[src/rtl/uc.sv]
// Control unit: combinational instruction decode over a RUN/TRAP state, a 4-bit loop counter and an optional zero flag.
// Build option: define UC_ZFLAG_REG_EN to make conditional jumps test a registered ALU zero flag instead of the live z input.
module uc (
  input  logic       clk,
  input  logic       reset,
  input  logic [5:0] opcode,
  input  logic       z,
  output logic       s_inc,
  output logic       s_inm,
  output logic       we3,
  output logic [2:0] op,
  output logic       trap,
  output logic [3:0] lc
);

  localparam logic [0:0] RUN  = 1'b0;
  localparam logic [0:0] TRAP = 1'b1;

  logic [0:0] state_q, state_d;
  logic [3:0] lc_q, lc_d;
  logic       zsel;

  logic is_li, is_alu, is_setlc, is_j, is_jz, is_jnz, is_djnz, is_illegal;
  logic in_run;

  assign is_li      = (opcode[5:2] == 4'b0001);
  assign is_alu     = (opcode[5:3] == 3'b001);
  assign is_setlc   = (opcode[5:4] == 2'b01);
  assign is_j       = (opcode == 6'b100000);
  assign is_jz      = (opcode == 6'b100001);
  assign is_jnz     = (opcode == 6'b100010);
  assign is_djnz    = (opcode == 6'b100011);
  // 100100..111111: upper bit set with anything beyond the four branch encodings
  assign is_illegal = opcode[5] & (opcode[4:2] != 3'b000);
  assign in_run     = (state_q == RUN);

`ifdef UC_ZFLAG_REG_EN
  logic zf_q, zf_d;

  always_comb begin
    zf_d = zf_q;
    if (in_run && is_alu) begin
      zf_d = z;
    end
  end

  always_ff @(posedge clk or negedge reset) begin
    if (!reset) begin
      zf_q <= 1'b0;
    end else begin
      zf_q <= zf_d;
    end
  end

  assign zsel = zf_q;
`else
  assign zsel = z;
`endif

  // In TRAP all architectural state is frozen until reset.
  always_comb begin
    state_d = state_q;
    lc_d    = lc_q;
    if (in_run) begin
      if (is_illegal) begin
        state_d = TRAP;
      end
      if (is_setlc) begin
        lc_d = opcode[3:0];
      end
      if (is_djnz && (lc_q != 4'd0)) begin
        lc_d = lc_q - 4'd1;
      end
    end
  end

  always_ff @(posedge clk or negedge reset) begin
    if (!reset) begin
      state_q <= RUN;
      lc_q    <= 4'd0;
    end else begin
      state_q <= state_d;
      lc_q    <= lc_d;
    end
  end

  always_comb begin
    s_inc = 1'b1;
    s_inm = 1'b0;
    we3   = 1'b0;
    op    = 3'b000;
    trap  = ~in_run;
    if (is_li) begin
      we3   = 1'b1;
      s_inm = 1'b1;
    end
    if (is_alu) begin
      we3 = 1'b1;
      op  = opcode[2:0];
    end
    if (is_j) begin
      s_inc = 1'b0;
    end
    if (is_jz) begin
      s_inc = ~zsel;
    end
    if (is_jnz) begin
      s_inc = zsel;
    end
    if (is_djnz) begin
      s_inc = (lc_q == 4'd0);
    end
    if (!in_run) begin
      we3 = 1'b0;
    end
    // Reset overrides the decode combinationally, not just at the next edge.
    if (!reset) begin
      s_inc = 1'b1;
      s_inm = 1'b0;
      we3   = 1'b0;
      op    = 3'b000;
      trap  = 1'b0;
    end
  end

  assign lc = lc_q;

endmodule

[config.mk]
export PLATFORM = asap7
export DESIGN_NAME = uc
export DESIGN_NICKNAME = d
export VERILOG_FILES = /design/src/rtl/uc.sv
export SDC_FILE = /design/constraint.sdc
export NUM_CORES = 1
export LEC_CHECK = 0
export BUFFER_PORTS_ARGS = -buffer_cell BUFx2_ASAP7_75t_R
export CORE_AREA = 1 1 5.1 5.3
export CORNER = BC
export CTS_CLUSTER_DIAMETER = 50
export DETAILED_ROUTE_END_ITERATION = 7
export DIE_AREA = 0 0 6.1 6.3
export HOLD_SLACK_MARGIN = 10.0
export PLACE_DENSITY = 0.78
export SLEW_MARGIN = 20
export SYNTH_ARGS = -nofsm -noshare
export SYNTH_HDL_FRONTEND = slang
export SYNTH_SLANG_ARGS = --single-unit
export TNS_END_PERCENT = 20
[constraint.sdc]
# times in ps, capacitances in fF
create_clock -name clk -period 185 [get_ports clk]
set_input_delay 37 -clock clk [delete_from_list [all_inputs] [get_ports clk]]
set_output_delay 37 -clock clk [all_outputs]
set_load 1 [all_outputs]
==> results.md, run 1 <==
* Outcome: completed
* Hold-fix buffers, CTS at 0
* Slowest Stage Delay on Critical Path at 26 ps
* #FFs+latches synth at 5
* Initial core utilization at 0.413
* Post-DP HPWL at 130 um
* Cell count after placement at 116
* PnR worst setup slack at 9.48 ps
* Synthesized area per cell at between 0.1 and 0.15 um2
* RSZ-0062 raised after global routing: no
* ANT cells at 0
* Hold Vio Cnt, Final at 0
* M4 wire length at ~11 um
* Post-route DRC at 0
* Relative slew slack at 0.906
* P_leak at 5.78 nW
* PwrDens at 11700 mW/mm2
* Final Setup Violations at 0
* Synthesized area at 6.78 um2
* Post-route M2 wirelength at 46 um
* Die Footprint at ~38 um2
* # H-tree levels at 1
* Min cycle time layout at 176 ps
* PortBufs at 19
* Pre-CTS WS at 9.36 ps
* Area of the multi-input gates at roughly 4.1 um2
* Register area at 1.90 um2
* Vias in the first global route at 649
* Fin nets at 100
* Crit path max fanout at 5
* Unique cell type count in the Yosys netlist at 22
* Final Total Pwr at 0.114 mW
* Yosys warnings at 1
* Final Cycle Share at 0.949
* Root buffer cell: BUFx2
* Synth top area share at 0.280
* Core footprint at approximately 16 um2
* Area growth syn-to-layout at 43.4%
* DP Area at approximately 9.4 um2
* Cell chain of the critical path: BUFx2 > OR3x1 > OR3x1 > NOR2x1 > OAI21x1 > BUFx2
* Grt total ovfl at 0
* Skew-Pair Late Insertion Delay at between 20 and 30 ps
* 1st-iter DRT viols at 3
* DR vias at 664
* Crit path max-delay family: simple AND/OR/NAND/NOR gates
* Routed Antenna Nets at 0
* Worst Path Buf+Inv at 2
* Commonest non-fill, non-tap cell in the layout: BUFx2
* Crit path capture type: primary output
* Largest net degree at the start of global routing at 8
* Critical path arrival at 139 ps
* I/O pin cnt at 20
* Slowest CP cell: OR3x1
* Post-Route Setup TNS at 0 ps
* Seq/Total Area, Yosys at 0.280
* Post-synthesis cell count at 60
* CTS resizes at 0
* Die X at 6.10 um
* Area contributors post-synth: DFFASRHQNx1, AND3x1, AO21x1
* Util after Layout at 0.593
* GP Congestion at 0.465
* Clock Path Buffers at 2
* Slew Viols, Final at 0
* Yosys top cell by area: DFFASRHQNx1
* Measured slew at the worst slew-check pin at 30.1 ps
* Clock slew at reported path FFs at between 9 and 10 ps
* WP data required at between 100 and 150 ps
* Setup CP Type: in -> out
* Drt pass-1 iters at 3
* Sink Count at 5
* First-pass GRT wire length at 256 um
* Worst reg2reg setup slack at ~25 ps
* M3 wire length at 80 um
* Tightest Hold Check Type: in -> async
* # rows at 15
* VDD IR-drop max at ~2.4 mV
* CTS tree: done
* Non-filler cells, final at 120
* Max-cap violation count at 0
* Post-route cell area at 9.72 um2
* CP startpoint kind: primary input
* Share of cells above drive strength 1 at 0.444
* Post-CTS setup buffers at 0
* Post-DR wirelength/cell at 1.27 um
* CTS Buf Count at 3
* DR vias/cell at 5.53
* Most frequent cells in the layout: BUFx2, INVx1, AND3x1, AO21x1, BUFx3
* Die Y at 6.30 um
* Post-Route Skew at around 1.4 ps
* FMAX at 5.70 GHz
* Routed WL at 152 um
* Fill cells at 109
* Total GRT Usage at 0.0522
* Final Hold Slack at roughly 17 ps
==> worst reg2reg max path: stages, from the launching register on <==
cell	delay, ps
DFFASRHQNx1	43
AND4x1	20
OR5x1	43
NAND2x1	19
OA211x2	23
==> registers in the layout, indices dropped and copies added (netlist names) <==
signal / flops
lc: 4
state_q: 1
==> layer usage <==
layer	track usage	vias up	part of all wire
M7	0	-	0
M1	-	262	-
M5	0.0381	0	0.086
M6	0	0	0
M4	0.0161	16	0.072
M3	0.107	36	0.53
M2	0.0939	350	0.30
==> path summary, 6_finish.rpt <==
| kind | startpoint | endpoint | cells past startpoint |
|---|---|---|---|
| max | opcode[4] | s_inc | 6 |
| min | reset | lc[0] | 2 |
| max reg2reg | lc[3] | lc[2] | 4 |
| min reg2reg | lc[1] | lc[1] | 2 |
| max in group asynchronous | reset | lc[3] | 2 |
| min in group clk | opcode[5] | state_q | 2 |
==> where the power goes <==
group | leakage, nW | total, mW | switching, mW | internal [mW]
combinational | 5.06 | 0.0384 | 0.0199 | 0.0185
sequential | 0.553 | 0.0306 | 0.000848 | 0.0297
clock | 0.174 | 0.0452 | 0.0169 | 0.0283
==> kinds of logic (layout without fill, tap and decap cells) <==
family,count (synthesis),count (layout),share of synthesized area
other,1,5,0.00645
buffers and inverters,12,38,0.103
AND/OR/NAND/NOR,27,27,0.381
AO/OA/AOI/OAI,15,15,0.230
flip-flops,5,5,0.280
==> synth_stat cells <==
master / count
DFFASRHQNx1: 5
OA211x2: 4
AND4x1: 1
NAND3x1: 1
OR5x1: 1
NOR3x1: 1
AND5x1: 1
TIEHIx1: 1
AO21x1: 6
OA21x2: 3
OAI22x1: 1
OAI21x1: 1
BUFx6f: 1
BUFx2: 1
NOR2x1: 2
INVx1: 9
BUFx3: 1
OR2x2: 2
OR3x1: 5
AND2x2: 2
NAND2x1: 5
AND3x1: 6
==> cell type report <==
type / count / share of cell area
Tap cell: 30 / 0.0900
Timing Repair Buffer: 25 / 0.196
Sequential cell: 5 / 0.195
Clock buffer: 4 / 0.0300
Inverter: 9 / 0.0405
Multi-Input combinational cell: 42 / 0.426
Tie cell: 5 / 0.0225
Power figures use the tool's default switching activity.
==> inputs of run 2 (changes only) <==
--- a/config.mk
+++ b/config.mk
@@ -5,6 +5,7 @@
 export SDC_FILE = /design/constraint.sdc
 export NUM_CORES = 1
 export LEC_CHECK = 0
+export ABC_AREA = 1
 export BUFFER_PORTS_ARGS = -buffer_cell BUFx2_ASAP7_75t_R
 export CORE_AREA = 1 1 5.1 5.3
 export CORNER = BC
@@ -12,7 +13,8 @@
 export DETAILED_ROUTE_END_ITERATION = 7
 export DIE_AREA = 0 0 6.1 6.3
 export HOLD_SLACK_MARGIN = 10.0
-export PLACE_DENSITY = 0.78
+export PLACE_DENSITY_LB_ADDON = 0.3
+export SETUP_SLACK_MARGIN = 50.0
 export SLEW_MARGIN = 20
 export SYNTH_ARGS = -nofsm -noshare
 export SYNTH_HDL_FRONTEND = slang
==> results.md, run 2 <==
* Yosys top cell by area: DFFASRHQNx1
* GRT busiest layer: M3
* Measured slew at the worst slew-check pin at 39.5 ps
* Outcome: complete, but fails checks
* Failing checks: setup timing
* WP data required at 148 ps
* Seq/Total Area, Yosys at 0.255
* Synthesized area at 7.42 um2
* Final Setup Violations at 1
* DR vias/cell at 5.27
* VDD IR-drop max at 2.05 mV
* CP startpoint kind: flop
* Vias in the first global route at 706
* Final Cycle Share at 1.03
* PnR worst setup slack at -5.24 ps
* ANT cells at 0
* Core footprint at 16.4 um2
* PwrDens at a little over 8000 mW/mm2
* Area contributors post-synth: DFFASRHQNx1, OAI21x1, NAND2x2
* Reg power frac at 0.240
* M3 track demand over resource at 0.129
* DR vias at slightly above 700
* Total GRT Usage at 0.0624
* Root buffer cell: BUFx2
* Crit Reg-Reg Startpoint: lc[1]
* Count leader, synth: OAI21x1
* GRT M4 Usage at 0.0206
* Tightest Hold Check Type: in -> reg
* Switching power at 0.0349 mW
* Crit path capture type: primary output
* GP Congestion at 0.490
* I/O pin cnt at 20
* Initial core utilization at 0.452
* Slew Viols, Final at 0
* Worst Path Buf+Inv at 2
* FMAX at about 5.3 GHz
* Post-synthesis adder-cell area fraction at 0
* Worst reg2reg setup slack at approximately 11 ps
* Relative slew slack at 0.877
* Hold Vio Cnt, Final at 0
* CTS Buf Count at 3
* XOR/XNOR Fraction of Synth Area at 0.0432
* Largest net degree at the start of global routing at 12
* Drt pass-1 iters at 2
* Commonest non-fill, non-tap cell in the layout: BUFx3
* Synthesized area per cell at between 0.1 and 0.15 um2
* Routed Antenna Nets at 0
* Grt total ovfl at 0
* Internal power at roughly 0.068 mW
* Crit path max fanout at 2
* Setup CP Type: reg -> out
* P_leak at slightly below 9 nW
* Final Hold Slack at approximately 24 ps
* Combinational power share at 0.316
* Slowest CP cell: DFFASRHQNx1
* Largest family of logic cells by synthesized area: simple AND/OR/NAND/NOR gates
* Clock Path Buffers at 2
* Slowest Stage Delay on Critical Path at 48 ps
* Max-cap violation count at 0
* M2 Resource Use GR at 0.118
* Sink Count at 5
* Most instantiated cells after synthesis: OAI21x1, INVx1, AND5x1, DFFASRHQNx1, NAND2x2
* First-pass GRT wire length at 300 um
* Unique cell type count in the Yosys netlist at 18
* Hold depth at 3
* Switch share at 0.340
* Post-Route Skew at ~1.1 ps
* Hold EP: lc[2]
* # H-tree levels at 1
* Clock slew at reported path FFs at between 8 and 9 ps
* Share of cells above drive strength 1 at 0.600
* Worst R2R End: lc[3]
* CTS tree: done
* Die Footprint at 38.4 um2
* Cell count after placement at 115
* Die Y at approximately 6.3 um
* 1st-iter DRT viols at 8
* Asr flop ratio synth at 1.00
* Yosys warnings at 1
* Post-DR wirelength/cell at around 1.4 um
* Non-filler cells, final at 135
* Post-route DRC at 0
* Cell depth of the worst flop-to-flop path at 9
* Most frequent cells in the layout: BUFx3, OAI21x1, BUFx2
* Crit path max-delay family: flip-flops
* RSZ-0062 raised after global routing: yes
* Hold wc startpoint: opcode[2]
* Skew-Pair Late Insertion Delay at about 27 ps
* Routed WL at 187 um
* Post-synthesis cell count at 58
* Clock Power Share at 0.443
* Post-DP HPWL at between 100 and 150 um
* DP Area at between 10 and 15 um2
* Simple-gate share of the synthesized area at 0.340
* Post-route cell area at 12.7 um2
* Final Total Pwr at 0.103 mW
* # rows at 15
* Primary FF master, synth: DFFASRHQNx1
* Synth top area share at 0.255
* Critical path arrival at 153 ps
* Util after Layout at 0.774
* #FFs+latches synth at 5
* Fin nets at between 100 and 150
* Complex-gate fraction of the synthesized area at 0.267
* Die X at 6.10 um
* Area growth syn-to-layout at 71.1%
* PortBufs at 19
* Min cycle time layout at 190 ps
* Cell chain of the critical path: NAND2x2 > NOR2x2 > NAND2x2 > INVx3 > NOR2x2 > OAI21x1 > BUFx3
* Flip-flop count of the largest register after layout at 4
[run 2: cell count changes after synthesis, sizes merged, moves of 4 or more]
cell,before,now
AND3,6,0
AO21,6,0
OR3,5,0
AND5,1,5
OAI21,1,13
NAND2,5,9
[run 2: power groups by stage]
| stage | clock [mW] | combinational, mW | sequential [mW] |
|---|---|---|---|
| floorplan | 0 | 0.0122 | 0.0251 |
| global placement | 0 | 0.0242 | 0.0251 |
| detailed placement | 0 | 0.0243 | 0.0251 |
| CTS | 0.0457 | 0.0309 | 0.0246 |
| global route | 0.0480 | 0.0336 | 0.0246 |
| finish | 0.0455 | 0.0324 | 0.0246 |
[run 2: kinds of logic (layout without fill, tap and decap cells)]
kind of cell / after synthesis / count (layout)
AND/OR/NAND/NOR: 21 / 21
AO/OA/AOI/OAI: 17 / 17
buffers and inverters: 12 / 55
flip-flops: 5 / 5
XOR/XNOR: 2 / 2
other: 1 / 5
[run 2: metal layers]
metal  vias up  routed length [um]
M1         283                   -
M2         379                  62
M3          36                 101
M4          13                  12
M5           0                  10
M6           0                   0
M7           -                   0
[run 2: what timing repair did]
| item | 4_1_cts | 5_1_grt |
|---|---|---|
| endpoints found under the hold margin | 1 | 0 |
| setup buffers | 8 | 4 |
| pin swaps | 9 | 7 |
| resized for setup | 30 | 6 |
| setup endpoints to repair | 15 | 15 |
| hold buffers | 4 | 0 |
[run 2: through the flow]
stage               worst slack (ps)  TNS [ps]
floorplan                       27.1         0
global placement                12.6         0
detailed placement              11.7         0
CTS                            -5.85     -5.85
global route                   -9.93     -9.93
finish                         -5.24     -5.24
[run 2: tightest hold or removal path, cell delays in order]
cell and delay, ps:
BUFx6f 11, AOI21x1 7, OAI21x1 6
[run 2: layout make-up]
type | count | area [um2]
fill | 93 | 3.70
timing repair buffer | 39 | 3.78
sequential | 5 | 1.90
tie | 5 | 0.219
inverter | 12 | 0.816
multi-input combinational | 40 | 4.83
tap | 30 | 0.875
clock buffer | 4 | 0.292
[run 2: worst max-delay path by stage]
stage	from	endpoint	slack, ps	cells past startpoint
2_1_floorplan	lc[0]	lc[0]	27	7
6_report	lc[1]	s_inc	-5	7
4_1_cts	lc[0]	s_inc	-6	7
3_3_place_gp	opcode[2]	s_inc	13	7
3_5_place_dp	opcode[2]	s_inc	12	7
5_1_grt	lc[1]	s_inc	-10	7
==> inputs of run 3 (changes only) <==
--- a/config.mk
+++ b/config.mk
@@ -5,14 +5,13 @@
 export SDC_FILE = /design/constraint.sdc
 export NUM_CORES = 1
 export LEC_CHECK = 0
-export ABC_AREA = 1
 export BUFFER_PORTS_ARGS = -buffer_cell BUFx2_ASAP7_75t_R
 export CORE_AREA = 1 1 5.1 5.3
 export CORNER = BC
 export CTS_CLUSTER_DIAMETER = 50
 export DETAILED_ROUTE_END_ITERATION = 7
 export DIE_AREA = 0 0 6.1 6.3
-export HOLD_SLACK_MARGIN = 10.0
+export HOLD_SLACK_MARGIN = 5.0
 export PLACE_DENSITY_LB_ADDON = 0.3
 export SETUP_SLACK_MARGIN = 50.0
 export SLEW_MARGIN = 20
==> results.md, run 3 (synthesis results as in run 1) <==
* Fin nets at 106
* Crit path max fanout at 2
* # rows at 15
* Register area at 1.90 um2
* Setup CP Type: in -> out
* Crit Reg-Reg Startpoint: lc[0]
* I/O pin cnt at 20
* Final Hold Slack at 18.5 ps
* Core footprint at 16.4 um2
* Total GRT Usage at 0.0530
* PwrDens at approximately 11000 mW/mm2
* Post-Route Setup TNS at 0 ps
* Root buffer cell: BUFx2
* Clock Path Buffers at 2
* PortBufs at 19
* ANT cells at 0
* M2 Resource Use GR at 0.111
* Relative slew slack at 0.900
* Post-route cell area at 10.9 um2
* Flip-flop count of the largest register after layout at 4
* VDD IR-drop max at 3.87 mV
* Tightest Hold Check Type: in -> async
* Max-cap violation count at 0
* CTS Buf Count at 3
* Hold Vio Cnt, Final at 0
* GP Congestion at ~0.47
* Critical path arrival at 131 ps
* GRT busiest layer: M2
* Pre-CTS WS at 8.25 ps
* Post-route M2 wirelength at 51 um
* P_leak at around 7 nW
* PnR worst setup slack at 16.8 ps
* Routed Antenna Nets at 0
* RSZ-0062 raised after global routing: yes
* Area of the multi-input gates at roughly 4.3 um2
* Die X at 6.10 um
* Initial core utilization at 0.413
* Measured slew at the worst slew-check pin at 31.9 ps
* Cell depth of the worst flop-to-flop path at 4
* Worst reg2reg setup slack at 25 ps
* First-pass GRT wire length at ~270 um
* # H-tree levels at 1
* Hold-fix buffers, CTS at 0
* Post-route DRC at 0
* Final Total Pwr at 0.121 mW
* Sink Count at 5
* DP Area at about 9.4 um2
* 1st-iter DRT viols at 6
* Largest net degree at the start of global routing at 8
* Most frequent cells in the layout: BUFx2, BUFx3, INVx1, AO21x1
* Die Y at 6.30 um
* Routed WL at 162 um
* Post-Route Skew at 0.998 ps
* Slew Viols, Final at 0
* CP startpoint kind: primary input
* GRT M4 Usage at 0.0138
* Crit path capture type: primary output
* DR vias at 719
* M4 wire length at 18 um
* Commonest non-fill, non-tap cell in the layout: BUFx2
* Drt pass-1 iters at 2
* Grt total ovfl at 0
* M3 track demand over resource at 0.100
* Die Footprint at approximately 38 um2
* Post-DP HPWL at between 100 and 150 um
* DR vias/cell at roughly 5.7
* Fill cells at 96
* Skew-Pair Late Insertion Delay at 26 ps
* Final Setup Violations at 0
* Final Cycle Share at 0.909
* Area growth syn-to-layout at 60.4%
* WP data required at 148 ps
* Worst R2R End: lc[2]
* Vias in the first global route at 661
* Outcome: completed
* M3 wire length at a little under 80 um
* FMAX at 5.95 GHz
* Clock slew at reported path FFs at 9 ps
* Min cycle time layout at 168 ps
* CTS tree: done
* Share of cells above drive strength 1 at 0.521
* Post-DR wirelength/cell at 1.29 um
-- run 3: cell count changes in the layout (fill, tap and decap cells not counted), sizes merged, moves of 4 or more --
cell	delta
OAI21	-12
BUF	-8
AND3	+6
AO21	+6
OR3	+5
AND5	-4
NAND2	-4
-- run 3: timing repair --
item	in CTS	in global routing
setup buffers	4	2
pin swaps	2	2
setup endpoints to repair	15	15
endpoints found under the hold margin	0	0
resized for setup	17	2
-- run 3: per-stage QoR --
| stage | utilization | cells |
|---|---|---|
| 3_3_place_gp | 0.575 | 116 |
| 2_1_floorplan | - | 64 |
| 3_5_place_dp | 0.575 | 116 |
| 6_report | 0.663 | 126 |
| 4_1_cts | 0.651 | 124 |
| 5_1_grt | 0.663 | 126 |
-- run 3: power by group --
group,internal (mW),switching (mW),total (mW)
Sequential,0.0297,0.000865,0.0306
Combinational,0.0242,0.0216,0.0458
Clock,0.0283,0.0165,0.0448
-- run 3: critical path, stage by stage --
cell,delay [ps]
BUFx2,12
OR3x1,24
OR3x1,25
NOR2x1,10
OAI21x1,8
BUFx3,14
-- run 3: how the worst max path moves through the flow --
stage,startpoint,end,slack [ps],cells after the start
floorplan,lc[0],lc[2],19,5
global route,lc[2],s_inc,15,4
global placement,opcode[4],lc[2],9,5
finish,opcode[2],s_inc,17,6
CTS,lc[2],s_inc,18,4
detailed placement,opcode[4],lc[2],8,5
-- run 3: layout make-up --
class | instances | share of cell area
tie cells | 5 | 0.0201
well taps | 30 | 0.0804
flip-flops and latches | 5 | 0.174
inverters | 9 | 0.0456
repair buffers | 31 | 0.261
multi-input cells | 42 | 0.391
clock buffers | 4 | 0.0268
-- run 3: metal layers --
metal  share of wire  vias up
M7                 0        -
M1                 -      274
M2              0.31      371
M3              0.48       57
M6                 0        0
M5             0.080        0
M4              0.11       17
